### src/rtl/idma_obi_write_mux_pkg.sv
// Local OBI write request/response types and the index-width helper shared by
// the write mux and its testbench.
package idma_obi_write_mux_pkg;

  localparam int unsigned ObiAddrWidth = 32;
  localparam int unsigned ObiDataWidth = 32;
  localparam int unsigned ObiIdWidth   = 2;

  typedef struct packed {
    logic [ObiAddrWidth-1:0]   addr;
    logic                      we;
    logic [ObiDataWidth/8-1:0] be;
    logic [ObiDataWidth-1:0]   wdata;
    logic [ObiIdWidth-1:0]     aid;
  } obi_a_chan_t;

  typedef struct packed {
    obi_a_chan_t a;
    logic        req;
    logic        rready;
  } obi_write_req_t;

  typedef struct packed {
    logic [ObiDataWidth-1:0] rdata;
    logic [ObiIdWidth-1:0]   rid;
    logic                    err;
  } obi_r_chan_t;

  typedef struct packed {
    logic        gnt;
    logic        rvalid;
    obi_r_chan_t r;
  } obi_write_rsp_t;

  // Width of an index into n items; a single item still needs one bit.
  function automatic int unsigned idx_width(input int unsigned n);
    return (n > 1) ? $clog2(n) : 1;
  endfunction

endpackage

### src/rtl/idma_obi_write_mux_fifo.sv
// Registered FIFO with fill count; fall-through mode forwards data_i while empty.
module fifo_v3 #(
  parameter bit          FALL_THROUGH = 1'b0,
  parameter int unsigned DATA_WIDTH   = 32,
  parameter int unsigned DEPTH        = 8,
  parameter int unsigned ADDR_DEPTH   = (DEPTH > 1) ? $clog2(DEPTH) : 1
) (
  input  logic                  clk_i,
  input  logic                  rst_ni,
  input  logic                  flush_i,
  output logic                  full_o,
  output logic                  empty_o,
  output logic [ADDR_DEPTH-1:0] usage_o,
  input  logic [DATA_WIDTH-1:0] data_i,
  input  logic                  push_i,
  output logic [DATA_WIDTH-1:0] data_o,
  input  logic                  pop_i
);

  logic [ADDR_DEPTH-1:0] rptr_q, rptr_d, wptr_q, wptr_d;
  logic [ADDR_DEPTH:0]   cnt_q, cnt_d;
  logic [DATA_WIDTH-1:0] mem_q [DEPTH];
  logic [DATA_WIDTH-1:0] mem_d [DEPTH];

  function automatic logic [ADDR_DEPTH-1:0] next_ptr(input logic [ADDR_DEPTH-1:0] p);
    return (p == ADDR_DEPTH'(DEPTH - 1)) ? '0 : p + ADDR_DEPTH'(1);
  endfunction

  assign usage_o = cnt_q[ADDR_DEPTH-1:0];
  assign full_o  = (cnt_q == (ADDR_DEPTH+1)'(DEPTH));
  assign empty_o = (cnt_q == '0) & ~(FALL_THROUGH & push_i);

  always_comb begin
    rptr_d = rptr_q;
    wptr_d = wptr_q;
    cnt_d  = cnt_q;
    mem_d  = mem_q;
    data_o = mem_q[rptr_q];
    if (push_i && !full_o) begin
      mem_d[wptr_q] = data_i;
      wptr_d        = next_ptr(wptr_q);
      cnt_d         = cnt_q + 1'b1;
    end
    if (pop_i && !empty_o) begin
      rptr_d = next_ptr(rptr_q);
      cnt_d  = (push_i && !full_o) ? cnt_q : cnt_q - 1'b1;
    end
    // Bypassed word consumed in the same cycle: nothing is stored.
    if (FALL_THROUGH && (cnt_q == '0) && push_i) begin
      data_o = data_i;
      if (pop_i) begin
        cnt_d  = cnt_q;
        rptr_d = rptr_q;
        wptr_d = wptr_q;
      end
    end
    if (flush_i) begin
      rptr_d = '0;
      wptr_d = '0;
      cnt_d  = '0;
    end
  end

  always_ff @(posedge clk_i or negedge rst_ni) begin
    if (!rst_ni) begin
      rptr_q <= '0;
      wptr_q <= '0;
      cnt_q  <= '0;
      mem_q  <= '{default: '0};
    end else begin
      rptr_q <= rptr_d;
      wptr_q <= wptr_d;
      cnt_q  <= cnt_d;
      mem_q  <= mem_d;
    end
  end

endmodule

### src/rtl/idma_obi_write_mux.sv
// Shares one OBI write manager port among NumPorts backends: round-robin A-channel
// arbitration with grant lock, in-order R routing via a FIFO of accepted indices.
module idma_obi_write_mux
  import idma_obi_write_mux_pkg::*;
#(
  parameter int unsigned NumPorts       = 2,
  parameter int unsigned MaxOutstanding = 4,
  parameter type         write_req_t    = obi_write_req_t,
  parameter type         write_rsp_t    = obi_write_rsp_t,
  parameter int unsigned IdxWidth       = idx_width(NumPorts)
) (
  input  logic       clk_i,
  input  logic       rst_ni,
  input  write_req_t slv_req_i [NumPorts],
  output write_rsp_t slv_rsp_o [NumPorts],
  output write_req_t mgr_req_o,
  input  write_rsp_t mgr_rsp_i,
  output logic       busy_o
);

  localparam int unsigned CntWidth = (MaxOutstanding > 1) ? $clog2(MaxOutstanding) : 1;

  typedef logic [IdxWidth-1:0] idx_t;

  idx_t                rr_q, rr_d, locked_idx_q, locked_idx_d;
  idx_t                sel, head, cand;
  logic                lock_q, lock_d, found;
  logic                fifo_full, fifo_empty;
  logic                req_gated, rready_mux, accept, pop;
  logic [CntWidth-1:0] usage;
  logic [CntWidth:0]   count;

  always_comb begin
    sel   = rr_q;
    cand  = '0;
    found = 1'b0;
    if (lock_q) begin
      sel = locked_idx_q;
    end else begin
      for (int unsigned i = 0; i < NumPorts; i++) begin
        cand = idx_t'((32'(rr_q) + i) % NumPorts);
        if (!found && slv_req_i[cand].req) begin
          sel   = cand;
          found = 1'b1;
        end
      end
    end
  end

  // Full gating uses the registered fill level so gnt never depends on rvalid.
  assign req_gated  = slv_req_i[sel].req & ~fifo_full;
  assign rready_mux = fifo_empty ? 1'b1 : slv_req_i[head].rready;
  assign accept     = rst_ni & req_gated & mgr_rsp_i.gnt;
  assign pop        = rst_ni & mgr_rsp_i.rvalid & rready_mux & ~fifo_empty;

  always_comb begin
    mgr_req_o = '0;
    busy_o    = 1'b0;
    for (int unsigned p = 0; p < NumPorts; p++) begin
      slv_rsp_o[p] = '0;
    end
    if (rst_ni) begin
      mgr_req_o.a        = slv_req_i[sel].a;
      mgr_req_o.req      = req_gated;
      mgr_req_o.rready   = rready_mux;
      slv_rsp_o[sel].gnt = mgr_rsp_i.gnt & req_gated;
      if (!fifo_empty) begin
        slv_rsp_o[head].rvalid = mgr_rsp_i.rvalid;
        slv_rsp_o[head].r      = mgr_rsp_i.r;
      end
      busy_o = ~fifo_empty;
    end
  end

  always_comb begin
    rr_d         = rr_q;
    lock_d       = lock_q;
    locked_idx_d = locked_idx_q;
    if (accept) begin
      lock_d = 1'b0;
      rr_d   = (sel == idx_t'(NumPorts - 1)) ? '0 : sel + idx_t'(1);
    end else if (rst_ni && req_gated) begin
      lock_d       = 1'b1;
      locked_idx_d = sel;
    end
  end

  always_ff @(posedge clk_i or negedge rst_ni) begin
    if (!rst_ni) begin
      rr_q         <= '0;
      lock_q       <= 1'b0;
      locked_idx_q <= '0;
    end else begin
      rr_q         <= rr_d;
      lock_q       <= lock_d;
      locked_idx_q <= locked_idx_d;
    end
  end

  fifo_v3 #(
    .FALL_THROUGH (1'b0),
    .DATA_WIDTH   (IdxWidth),
    .DEPTH        (MaxOutstanding)
  ) i_idx_fifo (
    .clk_i   (clk_i),
    .rst_ni  (rst_ni),
    .flush_i (1'b0),
    .full_o  (fifo_full),
    .empty_o (fifo_empty),
    .usage_o (usage),
    .data_i  (sel),
    .push_i  (accept),
    .data_o  (head),
    .pop_i   (pop)
  );

  assign count = fifo_full ? (CntWidth+1)'(MaxOutstanding) : {1'b0, usage};

  a_req_stable: assert property (@(posedge clk_i) disable iff (!rst_ni)
    (mgr_req_o.req && !mgr_rsp_i.gnt) |=> (mgr_req_o.req && $stable(mgr_req_o.a)));

  a_count_max: assert property (@(posedge clk_i) disable iff (!rst_ni)
    (count <= (CntWidth+1)'(MaxOutstanding)) && !(fifo_full && accept));

  a_no_stray_rvalid: assert property (@(posedge clk_i) disable iff (!rst_ni)
    mgr_rsp_i.rvalid |-> !fifo_empty);

endmodule

### config.mk
export PLATFORM = asap7
export DESIGN_NAME = idma_obi_write_mux
export DESIGN_NICKNAME = d
export VERILOG_FILES = /design/src/rtl/idma_obi_write_mux_pkg.sv /design/src/rtl/idma_obi_write_mux_fifo.sv /design/src/rtl/idma_obi_write_mux.sv
export SDC_FILE = /design/constraint.sdc
export NUM_CORES = 1
export LEC_CHECK = 0
export ABC_AREA = 0
export CAP_MARGIN = 20
export CORE_AREA = 1 1 10.5 10.7
export CORNER = BC
export CTS_BUF_LIST = BUFx4_ASAP7_75t_R
export CTS_CLUSTER_SIZE = 25
export DETAILED_ROUTE_END_ITERATION = 12
export DIE_AREA = 0 0 11.5 11.7
export DONT_BUFFER_PORTS = 1
export HOLD_SLACK_MARGIN = 10.0
export PLACE_DENSITY = 0.74
export SYNTH_ARGS = -nofsm -noshare
export SYNTH_HDL_FRONTEND = slang
export SYNTH_SLANG_ARGS = --single-unit
### constraint.sdc
# times in ps, capacitances in fF
create_clock -name clk_i -period 390 [get_ports clk_i]
set_input_delay 39 -clock clk_i [delete_from_list [all_inputs] [get_ports clk_i]]
set_output_delay 39 -clock clk_i [all_outputs]
set_load 2 [all_outputs]
After elaboration in Yosys (flattened, before gate mapping)
Cells that the tools add are included.

Add/sub/neg operators: 6. $lt $le $gt $ge: 9. Eq/ne operators: 4. Multiplexer cells: 43. Bitwise logic cells: 17. Reductions and logical operators: 15.

Operator list (count): two-way mux 73 bit (4); bitwise mux 74 bit (2); two-way mux 74 bit (2); demux 37 bit (select 1 bit) (3); bitwise AND 74 bit (1); two-way mux 37 bit (1); two-way mux 36 bit (1); two-way mux 35 bit (1); two-way mux 2 bit (8); two-way mux 1 bit (15); two-way mux 3 bit (3); greater-or-equal comparator 2 bit (second input constant) (4); NOT 1 -> 2 bit (4); bitwise AND 1 bit (7); logical AND 1 bit (7); greater-or-equal comparator 3 bit (second input constant) (2); NOT 2 -> 3 bit (2); adder 2 x 1 -> 2 bit (second input constant) (2); bitwise mux 4 bit (1); == test 2 bit (second input constant) (2); less-than comparator 2 x 1 -> 1 bit (second input constant) (2); AND reduction 2 bit (2); nonzero test 2 bit (2); adder 3 x 1 -> 3 bit (second input constant) (1); other kinds (10) (15).

Register bits after elaboration: 14. Input port bits: 185. Output and inout port bits: 148. Logic and storage cells: 104.

Longest topological paths before layout
Gate-level depths: netlist (run 1).

Depth in word-level cells: 21. Depth in mapped cells: 8. Mapped depth without buffers: 6.

Cells and area by module
A second synthesis (run 1) with hierarchy kept.

Cells, all modules: 537. Area total of the unflattened synthesis: 53.159 um^2.

Modules (own cells, without submodules): idma_obi_write_mux (times used 1, cells an instance 457, area an instance 42.661 um^2, seq. area each 1.137 um^2); fifo_v3 (times used 1, cells an instance 80, area an instance 10.498 um^2, seq. area each 4.170 um^2).

Worst setup path before layout (run 1)
OpenSTA, ideal clock, no wires.

Kind: register to output. From: reg lock_q. To: out mgr_req_o[66] (netlist name). Arrival: 174.8 ps. Required time: 351.0 ps. Slack: 176.2 ps. Stages on the path, launching flop included: 9. Path buffers: 2. Path through: DFFASRHQNx1 > INVx2 > AND2x2 > AOI21x1 > BUFx2 > BUFx2 > AND2x2 > AO21x1 > AND2x2.

RTL lines: start: declaration (RTL line idma_obi_write_mux.sv:27) `logic lock_q, lock_d, found;`; start signal: assignment (RTL line idma_obi_write_mux.sv:95) `lock_q <= lock_d;`; end: declaration (RTL line idma_obi_write_mux.sv:16) `output write_req_t mgr_req_o,`.

==> flow_metrics.tcl, run 1 <==
set metrics [dict create \
    power_density_nw_per_um2 25400 \
    die_x_um 11.5 \
    fin_util 0.459 \
    totalPowerFinal_uw 1040 \
    htree_levels 1 \
    via_per_inst 7.94 \
    grt_overflow_total 0 \
    most-common-layout-cells "AND2x2, AO21x1, AND3x1, DFFASRHQNx1, TIEHIx1" \
    crit_slowest_cell "DFFASRHQNx1" \
    tightest_slew_ps 172 \
    syn_inst 411 \
    path_class "register to primary output" \
    timing.rr.end "i_idx_fifo.cnt_q[1]" \
    wl_um 1300 \
    end_kind "primary output" \
    slew_viol_final 0 \
    dr_total_vias 3685 \
    min_period_over_period 0.760 \
    ys_types 26 \
    r2r_cells 6 \
    synth_xor_area_frac 0.0323 \
    grt_pass1_vias 3308 \
    final-seq-area_um2 5.31 \
    cp.depth 4 \
    grt_setup_unrepaired "false" \
    synth_warnings 1 \
    final_common_cell "AND2x2" \
    grt_pass1_wl_um 1830 \
    drv_cap 0 \
    regToRegSetupSlack_ps 136 \
    setup_tns_ps 0 \
    gp_congestion 0.577 \
    crit_family "simple AND/OR/NAND/NOR gates" \
    initial_core_util 0.454 \
    synth_compound_area_frac 0.207 \
    cpMostUsedCell "AND3x1" \
    hold_path_class "input pin to async pin" \
    fin_worst_hold_slack_ps 10.1 \
    hold_viol_final 0 \
    p_leak_uw 0.0288 \
    ant_nets 0 \
    drive_above_1_share 0.462 \
    worst-endpoint-arrival_ps 257 \
    synthAdderAreaFrac 0.00323 \
    nNetsFinal 581 \
    multiInputGateArea_um2 31.7 \
    grt_max_degree 76 \
    cp.required_ps 351 \
    die_y_um 11.7 \
    peakVddDrop_mv 6.14 \
    core_area_um2 89.3 \
    clockBufferDepth 2 \
    ctsRootBufferMaster "BUFx4" \
    cts_setup_buffers 0 \
    synth_area_per_cell_um2 0.0987 \
    cpPeakStageDelay_ps 60 \
    cts_tree "built" \
    crit_chain "AND3x1 -> NOR2x2 -> BUFx3 -> AND3x1" \
    crit_path_start_kind "register" \
    finalClockSkew_ps 1.77 \
    final_cells 464 \
    cts_sinks 14 \
    r2r-start "i_idx_fifo.cnt_q[0]" \
    placed_cells 459 \
    run_status "complete, no violations" \
    crit_fanout 55 \
    synth_comb_area_leader "simple AND/OR/NAND/NOR gates" \
    syn_to_final_growth_pct 1.08 \
    wl_per_cell_um 2.79 \
    grt_util_all_layers 0.104 \
    worstSkewPairLatency_ps 36 \
    fmax_mhz 3370 \
    period_minus_slack_ps 296 \
    rows 35 \
    syn-cell-area_um2 40.6 \
    path_buf_inv 1 \
    num_antenna_cells 0 \
    drcViolationCount 0 \
    fp.dieArea_um2 135 \
    io_pins 333 \
    yosys.area_share.simple 0.538 \
    synth_sequential_area_ratio 0.131 \
    nFillCells 486 \
    initialDrtViolationCount 112 \
    cts_resized 0 \
    port_buffers 0 \
    crit_start "i_idx_fifo.cnt_q[0]" \
    relSlewSlack 0.461 \
    numCtsBuffers 3 \
    clk_pin_slew_ps 13 \
    dpl.hpwl_um 1100 \
    ys_ff_latch 14 \
    drt-pass1-iter-count 2 \
    setup_viol 0 \
]
routing by layer:
| metal | global-route usage | vias to the layer above | routed length, um |
|---|---|---|---|
| M7 | 0 | - | 0 |
| M6 | 0 | 0 | 0 |
| M5 | 0.0737 | 0 | 194 |
| M4 | 0.0635 | 209 | 265 |
| M3 | 0.167 | 483 | 461 |
| M2 | 0.218 | 1684 | 373 |
| M1 | - | 1309 | - |
worst max path at each step:
stage                    end  slack (ps)
2_1_floorplan  mgr_req_o[66]         176
3_3_place_gp   slv_rsp_o[14]         145
3_5_place_dp   slv_rsp_o[14]         140
4_1_cts        slv_rsp_o[14]         100
5_1_grt        slv_rsp_o[14]          88
6_report       slv_rsp_o[14]          94
cells by family after synthesis:
group	count (synthesis)
flops	14
buf+inv	51
simple gates	245
fa+ha+maj	1
other cells	1
compound gates	91
xor+xnor	8
what timing repair did:
action | CTS | global route
endpoints found under the hold margin | 15 | 0
hold buffers | 2 | 0
setup endpoints to repair | 0 | 0
stage by stage:
| step | area (um^2) | setup slack, ps |
|---|---|---|
| 2_1_floorplan | 41.1 | 176 |
| 3_3_place_gp | 40.6 | 145 |
| 3_5_place_dp | 40.6 | 140 |
| 4_1_cts | 41.0 | 100 |
| 5_1_grt | 41.0 | 87.8 |
| 6_report | 41.0 | 93.6 |
where the power goes:
group / switching [uW] / internal, uW / leakage, uW
Combinational: 457 / 413 / 0.0269
Sequential: 38.2 / 98.9 / 0.00169
Clock: 16.4 / 18.5 / 0.000228
state kept, by name, indices dropped and copies added (netlist names):
name               flops
locked_idx_q           1
i_idx_fifo.mem_q       4
i_idx_fifo.wptr_q      2
lock_q                 1
rr_q                   1
i_idx_fifo.rptr_q      2
i_idx_fifo.cnt_q       3
final cells by class:
cell class | count | area share
multi-input combinational | 345 | 0.772
sequential | 14 | 0.129
tap | 70 | 0.0498
tie | 14 | 0.0149
timing repair buffer | 7 | 0.0142
inverter | 11 | 0.0121
clock buffer | 3 | 0.00747
cell usage after synthesis, drive strengths merged:
master	instances	area share
AND2	149	0.32
AO21	76	0.16
AND3	73	0.16
BUF	40	0.075
DFFASRHQN	14	0.13
INV	11	0.012
NOR2	8	0.019
XNOR2	8	0.032
NAND2	5	0.011
OA211	4	0.011
OA21	4	0.010
NOR3	3	0.012
OAI21	3	0.0086
OR2	3	0.0072
OR3	3	0.0065
AO22	2	0.0072
AOI21	2	0.0057
MAJ	1	0.0032
OR4	1	0.0029
TIEHI	1	0.0011
No activity file was read; power rests on OpenSTA's default activity.
==> run 2, diff against run 1 <==
--- a/config.mk
+++ b/config.mk
@@ -15,7 +15,7 @@
 export DIE_AREA = 0 0 11.5 11.7
 export DONT_BUFFER_PORTS = 1
 export HOLD_SLACK_MARGIN = 10.0
-export PLACE_DENSITY = 0.74
+export PLACE_DENSITY = 0.76
 export SYNTH_ARGS = -nofsm -noshare
 export SYNTH_HDL_FRONTEND = slang
 export SYNTH_SLANG_ARGS = --single-unit
==> constraint.sdc (replaced) <==
# times in ps, capacitances in fF
create_clock -name clk_i -period 260 [get_ports clk_i]
set_input_delay 26 -clock clk_i [delete_from_list [all_inputs] [get_ports clk_i]]
set_output_delay 26 -clock clk_i [all_outputs]
set_load 2 [all_outputs]
==> run 2 against run 1 <==
Effect of this change:
- via count rose by 0.62%
- first-iteration DRC count is 47% lower
- clock skew shrank 0.21 ps
- register-to-register slack got worse by 97 ps
- critical path depth unchanged
- die area stayed put
- clock power is 48% higher
- global-route usage up 0.12 points
- power rose by 53%
==> flow_metrics.tcl, run 2 (same netlist as run 1, synthesis figures left out) <==
set metrics [dict create \
    crit_path_start_kind "register" \
    regToRegSetupSlack_ps 39 \
    wl_um 1300 \
    m4_usage 0.0638 \
    top_usage_layer "M2" \
    timing.final.ws_setup_ps 5.08 \
    tightest_slew_ps 101 \
    grt_overflow_total 0 \
    regMostFlops "i_idx_fifo.mem_q" \
    slew_viol_final 0 \
    final_cells 471 \
    fin_worst_hold_slack_ps 18.2 \
    hold_viol_final 0 \
    grt_pass1_wl_um 1860 \
    period_minus_slack_ps 255 \
    cp.required_ps 234 \
    final_common_cell "AND2x2" \
    setup_tns_ps 0 \
    ctsRootBufferMaster "BUFx4" \
    gp_congestion 0.564 \
    most-common-layout-cells "AND2x2, AO21x1, AND3x1, DFFASRHQNx1, TIEHIx1" \
    drcViolationCount 0 \
    worstSkewPairLatency_ps 36 \
    htree_levels 1 \
    timing.rr.end "i_idx_fifo.cnt_q[2]" \
    initial_core_util 0.454 \
    holdPathStages 3 \
    r2r_cells 6 \
    m2_usage 0.226 \
    io_pins 333 \
    cts_sinks 14 \
    drv_cap 0 \
    fp.dieArea_um2 135 \
    via_per_inst 7.87 \
    setup_viol 0 \
    end_kind "primary output" \
    hold_path_class "input pin to register" \
    cts_tree "built" \
    die_y_um 11.7 \
    grt_util_all_layers 0.105 \
    ant_nets 0 \
    largest_reg_flops 4 \
    dr_total_vias 3708 \
    grt_pass1_vias 3383 \
    num_antenna_cells 0 \
    dpl.hpwl_um 1120 \
    hp-start "mgr_rsp_i[36]" \
    finalClockSkew_ps 1.56 \
    clk_pin_slew_ps 13 \
    core_area_um2 89.3 \
    drt-pass1-iter-count 3 \
    relSlewSlack 0.685 \
    run_status "complete, no violations" \
    rows 35 \
    multiInputGateArea_um2 31.7 \
    worst-endpoint-arrival_ps 229 \
    syn_to_final_growth_pct 3.23 \
    wl_per_cell_um 2.76 \
    numCtsBuffers 3 \
    die_x_um 11.5 \
    nNetsFinal 588 \
    final-seq-area_um2 5.31 \
    post-place-ws_ps 40.0 \
    placed_cells 460 \
    power_density_nw_per_um2 38100 \
    clockBufferDepth 2 \
    crit_fanout 51 \
    peakVddDrop_mv 10.1 \
    min_period_over_period 0.980 \
    nFillCells 464 \
    fmax_mhz 3920 \
    m3_usage 0.161 \
    path_class "register to primary output" \
    reg.largest.list "i_idx_fifo.mem_q x4, i_idx_fifo.cnt_q x3" \
    min_to "rr_q" \
    port_buffers 0 \
    grt_max_degree 76 \
    p_leak_uw 0.0297 \
    totalPowerFinal_uw 1600 \
    r2r-start "i_idx_fifo.cnt_q[0]" \
    initialDrtViolationCount 59 \
    drive_above_1_share 0.471 \
]
==> run 2: stage by stage <==
step,cell area [um^2],util
floorplan,41.1,-
global placement,40.9,0.458
detailed placement,40.9,0.458
CTS,41.6,0.465
global route,41.9,0.469
finish,41.9,0.469
==> run 2: final cells by class <==
cell class	instances	share of cell area
clock buffer	3	0.00731
inverter	11	0.0118
multi-input combinational	345	0.756
sequential	14	0.127
tap	70	0.0487
tie	14	0.0146
timing repair buffer	14	0.0348
==> run 2: critical path: stages (launching register included) <==
cell and delay, ps:
DFFASRHQNx1 60, AND3x1 25, NOR2x2 30, BUFx6f 31, AND3x1 30
==> run 2: how the worst max path moves through the flow <==
stage                         from                  end  depth (start not counted)
2_1_floorplan               lock_q        mgr_req_o[66]                          8
3_3_place_gp   i_idx_fifo.cnt_q[0]  i_idx_fifo.cnt_q[1]                          6
3_5_place_dp   i_idx_fifo.cnt_q[0]  i_idx_fifo.cnt_q[1]                          6
4_1_cts                     lock_q        mgr_req_o[50]                          7
5_1_grt                     lock_q        mgr_req_o[23]                          6
6_report       i_idx_fifo.cnt_q[0]        slv_rsp_o[43]                          4
==> run 2: what timing repair did <==
item,in CTS,in global routing
hold endpoints to repair,15,0
hold buffers,5,0
setup endpoints to repair,0,30
setup buffers,0,2
resized for setup,0,1
==> run 2: per-layer routing <==
layer,share of wire,routed length (um)
M7,0,0
M6,0,0
M5,0.16,208
M4,0.19,248
M3,0.35,460
M2,0.29,381
==> run 2: report_power, final <==
part,internal [uW],total (uW),switching [uW]
clock network,27.7,51.5,23.9
registers,148,204,55.9
logic,646,1340,696
